## src/rtl/alu_arbiter.sv

```systemverilog
// alu_arbiter: two-port round-robin arbiter/sequencer wrapped around an
// 8-bit gate-level ALU (module alu8, below).
// Optional feature macro: ALU_ARB_MULTIPASS_EN. When defined, shift ops
// iterate the ALU cnt+1 times. When undefined, every op is single-pass,
// req_cnt0/req_cnt1 are ignored and no pass counter exists.
//
// ALU select encoding (S[3:0]):
//   00xx arithmetic : D = A + Bx + Cin, Bx = {B, ~B, 8'h00, 8'hFF}[S1:S0]
//   01xx logic      : {A&B, A|B, A^B, ~A}[S1:S0]
//   1dxx shift      : d=0 logical left, d=1 logical right, zero fill
//   Z = (D == 0); Cout is the adder carry for arithmetic ops, 0 otherwise.

module alu8 (
  input  logic [3:0] i_s,
  input  logic [7:0] i_a,
  input  logic [7:0] i_b,
  input  logic       i_cin,
  output logic [7:0] o_d,
  output logic       o_z,
  output logic       o_cout
);

  logic [7:0] w_bx;
  logic [7:0] w_p;
  logic [7:0] w_sum;
  logic [8:0] w_c;
  logic [7:0] w_log;
  logic [7:0] w_shl;
  logic [7:0] w_shr;
  logic [7:0] w_sh;
  logic       w_arith;
  logic       w_logic;

  assign w_c[0]  = i_cin;
  assign w_arith = ~i_s[3] & ~i_s[2];
  assign w_logic = ~i_s[3] &  i_s[2];

  genvar gi;
  generate
    for (gi = 0; gi < 8; gi++) begin : g_bit
      // B operand conditioning: pass, invert, force 0, force 1
      assign w_bx[gi] = (~i_s[1] & (i_b[gi] ^ i_s[0])) | (i_s[1] & i_s[0]);

      // Ripple-carry full adder cell
      assign w_p[gi]     = i_a[gi] ^ w_bx[gi];
      assign w_sum[gi]   = w_p[gi] ^ w_c[gi];
      assign w_c[gi + 1] = (i_a[gi] & w_bx[gi]) | (w_c[gi] & w_p[gi]);

      // Logic unit, one-hot decoded from S[1:0]
      assign w_log[gi] = (~i_s[1] & ~i_s[0] & (i_a[gi] & i_b[gi]))
                       | (~i_s[1] &  i_s[0] & (i_a[gi] | i_b[gi]))
                       | ( i_s[1] & ~i_s[0] & (i_a[gi] ^ i_b[gi]))
                       | ( i_s[1] &  i_s[0] & ~i_a[gi]);

      // Logical shifters: vacated bit is 0, nothing wraps
      if (gi == 0) begin : g_lsb
        assign w_shl[gi] = 1'b0;
      end else begin : g_nlsb
        assign w_shl[gi] = i_a[gi - 1];
      end
      if (gi == 7) begin : g_msb
        assign w_shr[gi] = 1'b0;
      end else begin : g_nmsb
        assign w_shr[gi] = i_a[gi + 1];
      end
      assign w_sh[gi] = (i_s[2] & w_shr[gi]) | (~i_s[2] & w_shl[gi]);

      // Result select by S[3:2]
      assign o_d[gi] = (w_arith & w_sum[gi])
                     | (w_logic & w_log[gi])
                     | (i_s[3]  & w_sh[gi]);
    end
  endgenerate

  assign o_z    = ~|o_d;
  assign o_cout = w_arith & w_c[8];

endmodule

module alu_arbiter (
  input  logic       clk,
  input  logic       rst_n,
  input  logic [1:0] req_valid,
  output logic [1:0] req_ready,
  input  logic [3:0] req_op0,
  input  logic [3:0] req_op1,
  input  logic [7:0] req_a0,
  input  logic [7:0] req_a1,
  input  logic [7:0] req_b0,
  input  logic [7:0] req_b1,
  input  logic [1:0] req_cin,
  input  logic [2:0] req_cnt0,
  input  logic [2:0] req_cnt1,
  output logic       rsp_valid,
  input  logic       rsp_ready,
  output logic       rsp_id,
  output logic [7:0] rsp_d,
  output logic       rsp_z,
  output logic       rsp_cout,
  output logic       busy
);

  typedef enum logic [1:0] {
    ST_IDLE = 2'd0,
    ST_EXEC = 2'd1,
    ST_DONE = 2'd2
  } state_t;

  state_t     r_state;
  logic       r_rr_ptr;
  logic [3:0] r_op;
  logic [7:0] r_a;
  logic [7:0] r_b;
  logic       r_cin;
  logic       r_id;
  logic       r_rsp_valid;
  logic       r_rsp_id;
  logic [7:0] r_rsp_d;
  logic       r_rsp_z;
  logic       r_rsp_cout;

  logic       w_any_valid;
  logic       w_gnt_id;
  logic       w_accept;
  logic [3:0] w_sel_op;
  logic [7:0] w_sel_a;
  logic [7:0] w_sel_b;
  logic       w_sel_cin;
  logic [7:0] w_alu_d;
  logic       w_alu_z;
  logic       w_alu_cout;
  logic       w_more_passes;

`ifdef ALU_ARB_MULTIPASS_EN
  logic [2:0] r_cnt;
  logic [2:0] w_sel_cnt;

  assign w_sel_cnt     = w_gnt_id ? req_cnt1 : req_cnt0;
  // Another pass is needed only for shifts with passes still outstanding
  assign w_more_passes = r_op[3] & (r_cnt != 3'd0);
`else
  // Pass counts are meaningless when every op is single-pass
  logic w_unused_cnt;
  assign w_unused_cnt  = ^{req_cnt0, req_cnt1};
  assign w_more_passes = 1'b0;
`endif

  // Grant selection: a lone requester wins outright, a tie goes to r_rr_ptr
  assign w_any_valid = |req_valid;
  assign w_gnt_id    = (&req_valid) ? r_rr_ptr : req_valid[1];
  assign w_accept    = (r_state == ST_IDLE) & w_any_valid;

  // Accept strobe is one-hot and held low while reset is asserted
  assign req_ready = (w_accept & rst_n) ? (w_gnt_id ? 2'b10 : 2'b01) : 2'b00;

  // Payload of the granted requester
  assign w_sel_op  = w_gnt_id ? req_op1 : req_op0;
  assign w_sel_a   = w_gnt_id ? req_a1  : req_a0;
  assign w_sel_b   = w_gnt_id ? req_b1  : req_b0;
  assign w_sel_cin = w_gnt_id ? req_cin[1] : req_cin[0];

  alu8 u_alu (
    .i_s    (r_op),
    .i_a    (r_a),
    .i_b    (r_b),
    .i_cin  (r_cin),
    .o_d    (w_alu_d),
    .o_z    (w_alu_z),
    .o_cout (w_alu_cout)
  );

  // Sequencer FSM: arbitrate, run ALU passes, hold response until consumed
  always_ff @(posedge clk or negedge rst_n) begin
    if (!rst_n) begin
      r_state     <= ST_IDLE;
      r_rr_ptr    <= 1'b0;
      r_op        <= 4'h0;
      r_a         <= 8'h00;
      r_b         <= 8'h00;
      r_cin       <= 1'b0;
      r_id        <= 1'b0;
`ifdef ALU_ARB_MULTIPASS_EN
      r_cnt       <= 3'd0;
`endif
      r_rsp_valid <= 1'b0;
      r_rsp_id    <= 1'b0;
      r_rsp_d     <= 8'h00;
      r_rsp_z     <= 1'b0;
      r_rsp_cout  <= 1'b0;
    end else begin
      case (r_state)
        ST_IDLE: begin
          if (w_any_valid) begin
            r_op     <= w_sel_op;
            r_a      <= w_sel_a;
            r_b      <= w_sel_b;
            r_cin    <= w_sel_cin;
            r_id     <= w_gnt_id;
`ifdef ALU_ARB_MULTIPASS_EN
            r_cnt    <= w_sel_cnt;
`endif
            r_rr_ptr <= ~w_gnt_id;
            r_state  <= ST_EXEC;
          end
        end
        ST_EXEC: begin
          if (w_more_passes) begin
            // Feed the shifted value back; B and Cin stay as latched
            r_a <= w_alu_d;
`ifdef ALU_ARB_MULTIPASS_EN
            r_cnt <= r_cnt - 3'd1;
`endif
          end else begin
            r_rsp_d     <= w_alu_d;
            r_rsp_z     <= w_alu_z;
            r_rsp_cout  <= w_alu_cout;
            r_rsp_id    <= r_id;
            r_rsp_valid <= 1'b1;
            r_state     <= ST_DONE;
          end
        end
        ST_DONE: begin
          if (rsp_ready) begin
            r_rsp_valid <= 1'b0;
            r_state     <= ST_IDLE;
          end
        end
        default: begin
          r_rsp_valid <= 1'b0;
          r_state     <= ST_IDLE;
        end
      endcase
    end
  end

  assign rsp_valid = r_rsp_valid;
  assign rsp_id    = r_rsp_id;
  assign rsp_d     = r_rsp_d;
  assign rsp_z     = r_rsp_z;
  assign rsp_cout  = r_rsp_cout;
  assign busy      = (r_state != ST_IDLE);

endmodule

```

## config.mk

```make
export PLATFORM = asap7
export DESIGN_NAME = alu_arbiter
export DESIGN_NICKNAME = d
export VERILOG_FILES = /design/src/rtl/alu_arbiter.sv
export SDC_FILE = /design/constraint.sdc
export NUM_CORES = 1
export LEC_CHECK = 0
export BUFFER_PORTS_ARGS = -buffer_cell BUFx3_ASAP7_75t_R
export CAP_MARGIN = 20
export CORE_MARGIN = 0.75
export CORE_UTILIZATION = 40
export CORNER = BC
export DETAILED_ROUTE_END_ITERATION = 8
export GPL_ROUTABILITY_DRIVEN = 0
export GPL_TIMING_DRIVEN = 0
export PLACE_DENSITY = 0.63
export RECOVER_POWER = 25
export REMOVE_ABC_BUFFERS = 1
export SKIP_CTS_REPAIR_TIMING = 1
export SLEW_MARGIN = 20
export SYNTH_ARGS = -nofsm -noshare
export SYNTH_HDL_FRONTEND = slang
export SYNTH_SLANG_ARGS = --single-unit
```

## constraint.sdc

```tcl
# times in ps, capacitances in fF
create_clock -name clk -period 510 [get_ports clk]
set_clock_uncertainty 20 [all_clocks]
set_input_delay 51 -clock clk [delete_from_list [all_inputs] [get_ports clk]]
set_output_delay 51 -clock clk [all_outputs]
set_load 2 [all_outputs]
```

# == Yosys cells after proc, flatten, opt, wreduce, memory -nomap -nowiden ==
# Cells that the tools add are included.
# totals
ff_bits,37
out_inout_bits,15
# classes
n_eq_ne,4
mux,12
reduce_logical,9
bitwise,227
# op_table
op,n
1-bit bitwise AND,111
1-bit bitwise OR,70
1-bit XOR,32
8-bit two-way mux,2
1-bit inverter,14
2-bit two-way mux,4
2-bit AND reduction,4
8-bit OR reduction,1
2-bit one-hot mux with 3 select lines,1
4-bit two-way mux,1
2-bit inequality test (second input constant),2
1-bit two-way mux,3
1-bit one-hot mux with 3 select lines,1
2-bit by 1-bit equality test with 1-bit output (second input constant),1
2-bit equality test (second input constant),1
2-bit logical NOT,1
2-bit nonzero test,1
2-bit OR reduction,1
1-bit logical NOT,1

# == Depth between registers and ports, before layout ==
# Gate-level depths: netlist of the first run.
# logic_depth
depth_word,24
mapped_depth,22
ltp_nobuf,21

# == Hierarchy ==
# From an unflattened synthesis of the first run, not the netlist that was laid out.
# unflattened
cells_unflattened,295
area_unflattened_um2,39.133
# modules_own_cells
mod,area_each_um2,cells_each,n_inst,seq_area_each_um2
alu_arbiter,25.398,166,1,14.026
alu8,13.734,129,1,0.000

# == Worst setup path before layout of the first run ==
# Ideal clock, no wire load.
# synth_timing
path_type,flip-flop to flip-flop
start,reg r_op[1]
end,reg r_rsp_z (netlist: rsp_z)
period_less_slack_ps,506.4
arrival_ps,471.4
required_time_ps,475.0
path_stages_with_launch,23
setup_slack_ps,3.6
path_buffers,1
setup_ps,15.0
path_cell_list,DFFASRHQNx1 -> INVx2 -> BUFx3 -> NOR2x1 -> XNOR2x2 -> FAx1 -> OA22x2 -> AO21x1 -> FAx1 -> INVx1 -> OR3x1 -> OA31x2 -> OA31x2 -> MAJx2 -> OA21x2 -> FAx1 -> NAND2x1 -> AO21x1 -> OA211x2 -> AND3x1 -> AND4x1 -> OA211x2 -> AO32x1
# synth_between
elab_chain_len,24
word_cells_on_any_way,148
cone_classes,bitwise: 146; reduce/logical: 2
# synth_lines
element,line,rtl
from (decl),111,logic [3:0] r_op;
from (signal assigned),194,r_op <= w_sel_op;
1-bit inverter,"42, 50, 51",
1-bit bitwise AND,42,assign w_bx[gi] = (~i_s[1] & (i_b[gi] ^ i_s[0])) | (i_s[1] & i_s[0]);
1-bit bitwise OR,42,
1-bit XOR,45,assign w_p[gi] = i_a[gi] ^ w_bx[gi];
1-bit bitwise AND,47,assign w_c[gi + 1] = (i_a[gi] & w_bx[gi]) | (w_c[gi] & w_p[gi]);
1-bit bitwise OR,47,
1-bit bitwise AND,47,
1-bit bitwise OR,47,
[... 8 more ...],-,
1-bit bitwise AND,47,
1-bit bitwise OR,47,
1-bit XOR,46,assign w_sum[gi] = w_p[gi] ^ w_c[gi];
1-bit bitwise AND,69,assign o_d[gi] = (w_arith & w_sum[gi])
1-bit bitwise OR,70,| (w_logic & w_log[gi])
1-bit bitwise OR,71,| (i_s[3] & w_sh[gi]);
8-bit OR reduction *,75,assign o_z = ~|o_d;
1-bit logical NOT *,75,
to (signal assigned),215,r_rsp_z <= w_alu_z;
to (decl),119,logic r_rsp_z;
# Mark *: on every way between the ends. The rest lies on a longest branch, timed or not.
# A chain may end at the register's enable or synchronous reset.

# == Worst setup path in the final report of the first run ==
# Same ends and word-level chain as after synthesis.

==> results of run 1 <==
-- path summary, 6_finish.rpt --
kind                            cells after the start  slack (ps)   endpoint
max in group asynchronous                           2         417     r_a[6]
min in group asynchronous                           2          14  rsp_valid
worst min register to register                      1          20       r_id
worst min-delay path                                2           2     r_b[3]
worst max-delay path                               22           5      rsp_z
worst max register to register                     22           5      rsp_z
-- Yosys cell counts, drive strengths merged (2+ instances only) --
cell type,n
AO21,13
FA,3
OA21,28
AOI211,8
INV,35
NOR2,25
AND3,13
OA31,5
AOI21,5
MAJ,3
OR3,5
OA33,4
OA211,9
AO221,22
DFFASRHQN,37
OR2,3
OAI21,4
BUF,23
OR4,4
NOR3,2
AND2,21
XNOR2,8
NAND2,18
-- worst reg2reg max path, delay by kind of cell, from the launching register on --
| kind | cells | stage delay, ps |
|---|---|---|
| AOI/OAI and AO/OA | 9 | 173 |
| and+or+nand+nor | 5 | 84 |
| xor gates and xnor gates | 1 | 24 |
| DFF | 1 | 46 |
| adders and majority gates | 4 | 96 |
| buffers and inverters | 3 | 49 |
-- cell type report --
cell class              instances  share of cell area
multi-input cells             209               0.444
flip-flops and latches         37               0.261
repair buffers                114               0.180
well taps                      74              0.0402
inverters                      35              0.0301
tie cells                      37              0.0301
clock buffers                   6              0.0111
clock inverters                 2             0.00380
-- cell families after synthesis --
logic type      after synthesis  share of synthesized area
simple gates                 92                      0.199
xor+xnor                      9                     0.0348
fa+ha+maj                     6                     0.0242
other cells                   1                    0.00105
compound gates              102                      0.314
buf+inv                      58                     0.0885
flops                        37                      0.338
-- where the power goes --
part | switching [mW] | total (mW) | internal, mW
registers | 0.0849 | 0.275 | 0.191
logic | 0.369 | 0.834 | 0.465
clock network | 0.0426 | 0.0728 | 0.0301
total | 0.497 | 1.18 | 0.685
-- through the flow --
step                      setup WS [ps]  TNS, ps  hold WS, ps
final                              4.63        0         2.17
after global placement            -79.6    -96.6         19.5
after global routing              -10.2    -10.2        0.235
after CTS                         -88.6     -114        -3.99
after detailed placement          -83.4     -104         19.9
after floorplan                   -41.4    -41.4         14.1
-- per-layer routing --
layer / up-vias / GRT usage / routed length [µm]
M1: 1301 / - / -
M2: 1777 / 0.168 / 325
M3: 172 / 0.144 / 417
M4: 38 / 0.0195 / 60
M5: 0 / 0.0187 / 24
M6: 0 / 0 / 0
M7: - / 0 / 0
-- flip-flops by register name, indices dropped and copies added (netlist names) --
register   count
rsp_z          1
r_a            8
rsp_cout       1
r_op           4
rsp_valid      1
r_rr_ptr       1
rsp_id         1
r_cin          1
r_id           1
r_state        2
r_b            8
rsp_d          8
==> metrics.yaml, run 1 <==
status:
  status: "finished, final reports clean"
timing:
  slew_viol_final: 0
  clock.fmax_mhz: 1980
  worstMarginPinSlew_ps: 177
  post-route-min-period_ps: 505
  slew_headroom: 0.446
  finalHoldViolations: 0
  period_share: 0.991
  rsz0062_at_grt: "yes"
  finalSetupViolations: 0
setup_path:
  crit_chain: "BUFx6f, INVx6, NOR2x2, XNOR2x2, FAx1, OA22x2, AO21x1, FAx1, INVx1, OR3x1, OA31x2, OA31x2, MAJx2, OA21x2, FAx1, NAND2x1, AO21x1, OA211x2, AND3x1, AND4x1, OA211x2, AO32x1"
  crit_slowest_cell: "DFFASRHQNx1"
  path_max_fanout: 8
  r2r_start: "r_op[1]"
  critPathKind: "reg -> reg"
  cp-startpoint: "r_op[1]"
  cp-start-kind: "flop"
  crit_top_cell: "FAx1"
  crit_arrival_ps: 513
  cpPeakStageDelay_ps: 46
  path_delay_family: "compound AO/OA/AOI/OAI gates"
  cp.required_ps: 517
  critPathBufInv: 3
  cp-end-kind: "flop"
power:
  vdd_drop_max_v: 0.00511
  power_density_nw_per_um2: 22000
  p_leak_nw: 27.7
  total_power_mw: 1.18
worst_hold_path:
  hold_start: "req_b0[3]"
  min_path_type: "in -> reg"
placed_design:
  place_area_um2: 48.5
  dp_hpwl_um: 570
  port_buffers: 61
  place_inst: 453
drt:
  num_vias: 3288
  ant_nets: 0
  vias_per_cell: 6.40
  routed_wl_um: 828
  drc: 0
  first_pass_iters: 4
  drt_iter0_markers: 111
  post_drt_wl_per_cell_um: 1.61
finish:
  layout.cells.non_filler: 514
  seq_area_um2: 14.0
  layout.nets: 495
  finish.utilization: 0.530
  design_area_um2: 53.7
  final_cell_mix: "73 x BUFx3, 42 x BUFx2, 37 x DFFASRHQNx1, 37 x TIEHIx1, 33 x INVx1"
  n_fill_cell: 605
  layout_commonest_cell: "BUFx3"
  multi_input_area_um2: 23.8
  antenna_cells: 0
  drive_gt1_frac: 0.477
  area_growth_pct: 29.4
clock_tree:
  root_buffer: "BUFx2"
  clk_latency_ps: 40
  cts.sinks: 37
  cts_made_buffers: 5
  clkSlewWorstSetupHoldPaths_ps: 29
  cts.path.max_buffers: 2
  cts_tree: "built"
  cts_max_level: 2
synth:
  ys.flop_type: "DFFASRHQNx1"
  netlist.area_leader.share: 0.338
  yosysWarnings: 1
  netlist_area_um2: 41.5
  syn-instance-count: 305
  syn_area_per_cell_um2: 0.136
  async_flop_share: 1.00
  synth_seq_cells: 37
  yosysTopAreaCell: "DFFASRHQNx1"
  seq_area_frac_synth: 0.338
  synth.top_cells.by_area: "DFFASRHQNx1 34%, AO221x1 7.7%, OA21x2 6.9%"
  ys_types: 35
run:
  maxCapViolCount: 0
floorplanning:
  die_w_um: 11.7
  die_h_um: 11.7
  fp-row-count: 37
  core_um2: 101
  boundaryPins: 68
  start_util: 0.409
  dieArea_um2: 137
global_routing:
  grt_usage: 0.0717
  grt_pass1_vias: 2975
  grt_remaining_overflow: 0
  grt_pass1_wl_um: 1300
  grt_max_degree: 40
No activity file was read; power rests on OpenSTA's default activity.
==> run 2, diff against run 1 <==
- ABC_AREA: not set -> 1
==> run 2 against run 1 <==
Net effect: register-to-register slack improved by 19 ps; critical path depth increased by 1; sequential share of layout area increased by 1.7 points; global-route usage decreased by 0.35 points; wire length decreased by 14%; highest routed layer unchanged.
==> metrics.yaml, run 2 <==
synth:
  ys_types: 28  # -20%
  syn-instance-count: 302  # -0.98%
  synth.top_cells.by_area: "DFFASRHQNx1 35%, NOR2x1 10%, AO221x1 7.7%"
  yosys-top-cells-count: "47 x NOR2x1, 46 x INVx1, 37 x DFFASRHQNx1"
  netlist_area_um2: 39.8  # -4.1%
  async_flop_share: 1.00  # unchanged
  synth_most_common_cell: "NOR2x1"
  yosysTopAreaCell: "DFFASRHQNx1"
  synth_seq_cells: 37  # unchanged
  yosysWarnings: 1  # unchanged
  seq_area_frac_synth: 0.352  # +0.0145
  netlist.area_leader.share: 0.352  # +0.0145
  syn_area_per_cell_um2: 0.132  # -3.2%
  ys.flop_type: "DFFASRHQNx1"
clock_tree:
  clkSlewWorstSetupHoldPaths_ps: 25  # -4 ps
  root_buffer: "BUFx2"
  cts.sinks: 37  # unchanged
  cts.path.max_buffers: 2  # unchanged
  cts_made_buffers: 5  # unchanged
  clk_latency_ps: 39  # -2 ps
  cts_max_level: 2  # unchanged
  cts_tree: "built"
setup_path:
  cp-start-kind: "flop"
  cp.required_ps: 515  # -2 ps
  r2r_slack_ps: 24  # +19 ps
  path_max_fanout: 7  # -1
  r2r_start: "r_op[0]"
  worst_r2r_path_depth: 23  # +4.5%
  cp-end-kind: "flop"
  crit_end: "rsp_z"
  rr_endpoint: "rsp_z"
  cp-startpoint: "r_op[0]"
  crit_arrival_ps: 491  # -22 ps
  critPathKind: "reg -> reg"
floorplanning:
  die_w_um: 11.5  # -1.8%
  core_um2: 96.6  # -4.8%
  start_util: 0.412  # +0.00285
  dieArea_um2: 132  # -3.6%
  boundaryPins: 68  # unchanged
  fp-row-count: 36  # -2.7%
  die_h_um: 11.5  # -1.8%
drt:
  routed_wl_um: 712  # -14%
  drc: 0  # unchanged
  vias_per_cell: 5.94  # -7.2%
  first_pass_iters: 4  # unchanged
  num_vias: 2904  # -12%
  ant_nets: 0  # unchanged
  drt_iter0_markers: 104  # -6.3%
  post_drt_wl_per_cell_um: 1.46  # -9.6%
finish:
  area_growth_pct: 26.9
  drive_gt1_frac: 0.300  # -0.178
  antenna_cells: 0  # unchanged
  final_cell_mix: "67 x BUFx3, 47 x NOR2x1, 46 x INVx1, 37 x DFFASRHQNx1, 37 x TIEHIx1"
  n_fill_cell: 548  # -9.4%
  seq_area_um2: 14.0  # unchanged
  multi_input_area_um2: 22.8  # -4.4%
  layout_commonest_cell: "BUFx3"
  layout.nets: 472  # -4.6%
placed_design:
  dp_hpwl_um: 559  # -2.0%
  dpl_worst_slack_ps: -13.5  # +70.0 ps
  port_buffers: 61  # unchanged
worst_hold_path:
  min_path_type: "in -> reg"
global_routing:
  grt_max_degree: 40  # unchanged
  grt_usage: 0.0682  # -0.00351
  grt_pass1_wl_um: 1200  # -7.4%
  grt_pass1_vias: 2821  # -5.2%
  grt_remaining_overflow: 0  # unchanged
timing:
  timing.hold.ws_ps: 2.66  # +0.496 ps
  period_share: 0.953  # -0.0381
  layout_setup_ws_ps: 24.0  # +19.4 ps
  slew_headroom: 0.412  # -0.0346
  slew_viol_final: 0  # unchanged
  post-route-min-period_ps: 486  # -19.4 ps
  finalSetupViolations: 0  # unchanged
  clock.fmax_mhz: 2060  # +4.0%
  finalHoldViolations: 0  # unchanged
  setup_tns_ps: 0  # unchanged
  rsz0062_at_grt: "no"
  worstMarginPinSlew_ps: 188  # +11.1 ps
status:
  status: "finished, final reports clean"
run:
  maxCapViolCount: 0  # unchanged
==> run 2: per-layer routing <==
metal,routed length [µm],track usage,vias to the layer above,share of wire
M7,0,0,-,0
M6,0,0,0,0
M5,31,0.0240,0,0.044
M4,39,0.0168,38,0.055
M3,339,0.132,119,0.48
M2,302,0.161,1563,0.42
M1,-,-,1184,-
==> run 2: logic make-up after synthesis <==
family | after synthesis | share of synthesized area
AO/OA/AOI/OAI | 89 | 0.262
other | 1 | 0.00110
buffers and inverters | 58 | 0.0744
adder cells (fa/ha/maj) | 6 | 0.0253
flip-flops | 37 | 0.352
AND/OR/NAND/NOR | 99 | 0.236
XOR/XNOR | 12 | 0.0484
==> run 2: critical path: stages, from the launching register on <==
cell and delay, ps:
DFFASRHQNx1 62, XOR2x2 41, NOR2x1 10, AO21x1 20
FAx1 25, INVx1 13, NAND3x1 18, AND2x2 18
FAx1 18, INVx1 19, MAJx2 22, OAI21x1 12
AOI21x1 15, MAJx2 23, FAx1 33, NAND2x1 17
NAND3x1 10, AOI21x1 17, NAND2x1 9, NOR2x1 9
NAND2x1 9, NOR3x1 10, NAND2x1 8, OAI21x1 9
==> run 2: stage by stage <==
step                      cell area (µm²)  utilization  cells
after floorplan                      40.5            -    327
after global placement               47.9        0.496    460
after detailed placement             47.9        0.496    460
after CTS                            48.9        0.506    468
after global routing                 50.5        0.523    489
final                                50.5        0.523    489
==> run 2: how the worst min path moves through the flow <==
| stage | from | endpoint | slack, ps | cells after the start |
|---|---|---|---|---|
| floorplan | rst_n | r_a[0] | 14 | 0 |
| global route | req_b0[5] | r_b[5] | 0.05 | 2 |
| CTS | rst_n | r_b[5] | 0.6 | 1 |
| detailed placement | rsp_d[7] | rsp_d[7] | 20 | 1 |
| global placement | rsp_d[7] | rsp_d[7] | 20 | 1 |
| finish | req_a0[4] | r_a[4] | 3 | 2 |
==> run 2: layout make-up <==
type / count / area share
clock buffers: 8 / 0.0188
tie cells: 37 / 0.0320
well taps: 72 / 0.0416
flip-flops and latches: 37 / 0.278
inverters: 47 / 0.0413
multi-input cells: 206 / 0.451
repair buffers: 82 / 0.138
Power of run 2 is left out: the tool's default activity adds up to more than one toggle a clock period on the data nets, which glitch-free logic cannot reach.
==> run 3, diff against run 2 <==
- CORE_ASPECT_RATIO: not set -> 0.8
- PLACE_DENSITY: 0.63 -> 0.61
- clock period: 510 -> 540 ps (I/O delays scaled with it)
==> run 3 against run 2 <==
Net effect: final area shrank 3.0%; critical path depth is the same; first-iteration DRC count shrank 63%; setup slack gained 3.8 ps; die area grew 0.14%; via count shrank 1.5%; register-to-register slack gained 4 ps; critical path type unchanged; critical endpoint unchanged.
==> metrics.yaml, run 3 (same netlist as run 2, synthesis figures left out) <==
worst_hold_path:
  min_to: "r_a[6]"
  worstHoldPathCells: 2  # unchanged
  hold_start: "req_a0[6]"
  min_path_type: "in -> reg"
timing:
  worstMarginPinSlew_ps: 188  # -0.111 ps
  slew_viol_final: 0  # unchanged
  rsz0062_at_grt: "no"
  slew_headroom: 0.412  # about the same
  period_share: 0.949  # -0.00434
  setup_tns_ps: 0  # unchanged
  timing.hold.ws_ps: 4.19  # +1.53 ps
  post-route-min-period_ps: 512  # +26.2 ps
  finalHoldViolations: 0  # unchanged
  finalSetupViolations: 0  # unchanged
  clock.fmax_mhz: 1950  # -5.1%
drt:
  first_pass_iters: 2  # -2
  num_vias: 2859  # -1.5%
  drc: 0  # unchanged
  post_drt_wl_per_cell_um: 1.58  # +8.6%
  drt_iter0_markers: 39  # -63%
  routed_wl_um: 737  # +3.5%
  ant_nets: 0  # unchanged
  vias_per_cell: 6.14  # +3.3%
floorplanning:
  fp-row-count: 32  # -11%
  start_util: 0.414  # +0.00200
  core_um2: 96.1  # -0.48%
  die_h_um: 10.4  # -9.2%
  die_w_um: 12.7  # +10%
  dieArea_um2: 132  # +0.14%
  boundaryPins: 68  # unchanged
clock_tree:
  cts_max_level: 2  # unchanged
  clkSlewWorstSetupHoldPaths_ps: 17  # -8 ps
  cts_made_buffers: 5  # unchanged
  cts.sinks: 37  # unchanged
  root_buffer: "BUFx4"
  clk_latency_ps: 41  # +2 ps
  cts_tree: "built"
  cts.path.max_buffers: 2  # unchanged
global_routing:
  grt_remaining_overflow: 0  # unchanged
  grt_pass1_vias: 2691  # -4.6%
  grt_max_degree: 40  # unchanged
  grt_usage: 0.0702  # +0.00201
  grt_pass1_wl_um: 1210  # +0.67%
status:
  status: "finished, final reports clean"
setup_path:
  cpPeakStageDelay_ps: 80  # +18 ps
  worst_r2r_path_depth: 23  # unchanged
  r2r_start: "r_op[0]"
  crit_arrival_ps: 520  # +29 ps
  crit_top_cell: "NAND2x1"
  cp-start-kind: "flop"
  crit_slowest_cell: "DFFASRHQNx1"
  critPathKind: "reg -> reg"
  rr_endpoint: "rsp_z"
  cp-end-kind: "flop"
  r2r_slack_ps: 28  # +4 ps
  path_max_fanout: 14  # +7
  cp.required_ps: 548  # +33 ps
  crit_chain: "XOR2x2, NOR2x1, AO21x1, FAx1, INVx1, NAND3x1, AND2x2, FAx1, INVx1, MAJx2, OAI21x1, AOI21x1, MAJx2, FAx1, NAND2x1, NAND3x1, AOI21x1, NAND2x1, NOR2x1, NAND2x1, NOR3x1, NAND2x1, OAI21x1"
finish:
  layout.nets: 457  # -3.2%
  antenna_cells: 0  # unchanged
  final_cell_mix: "64 x BUFx3, 47 x NOR2x1, 46 x INVx1, 37 x DFFASRHQNx1, 37 x TIEHIx1"
  layout_commonest_cell: "BUFx3"
  area_growth_pct: 23.1
  drive_gt1_frac: 0.274  # -0.0261
run:
  maxCapViolCount: 0  # unchanged
placed_design:
  dp_hpwl_um: 575  # +2.8%
  port_buffers: 61  # unchanged
run 3: how the worst max path moves through the flow:
stage | endpoint | from | depth (start not counted)
after floorplan | rsp_z | r_op[1] | 23
after global placement | rsp_z | r_op[1] | 23
after detailed placement | rsp_z | r_op[1] | 23
after CTS | rsp_z | r_op[1] | 23
after global routing | rsp_z | r_op[0] | 23
final | rsp_z | r_op[0] | 23
run 3: routing by layer:
metal	wire length [µm]	up-vias	track usage
M1	-	1153	-
M2	344	1549	0.180
M3	319	126	0.127
M4	48	31	0.0201
M5	23	0	0.0166
M6	0	0	0
M7	0	-	0
run 3: metrics by stage:
stage / area (µm²) / util / worst slack (ps) / cells
2_1_floorplan: 40.5 / - / 50.1 / 327
3_3_place_gp: 47.7 / 0.496 / 18.1 / 452
3_5_place_dp: 47.7 / 0.496 / 15.0 / 452
4_1_cts: 48.4 / 0.504 / 12.4 / 460
5_1_grt: 49.0 / 0.510 / 4.69 / 466
6_report: 49.0 / 0.510 / 27.8 / 466
run 3: worst max-delay path, delay by kind of cell (launching register included):
kind / cells / cell delay, ps
xor+xnor: 1 / 48
flops: 1 / 80
buf+inv: 2 / 33
fa+ha+maj: 5 / 123
simple gates: 10 / 119
compound gates: 5 / 71
run 3: final cells by class:
| cell class | count | area, µm² |
|---|---|---|
| timing repair buffer | 67 | 5.89 |
| fill | 568 | 47.1 |
| tie | 37 | 1.62 |
| clock buffer | 8 | 0.729 |
| multi-input combinational | 206 | 22.8 |
| inverter | 47 | 2.08 |
| sequential | 37 | 14.0 |
| tap | 64 | 1.87 |
Power of run 3 is left out for the same reason.
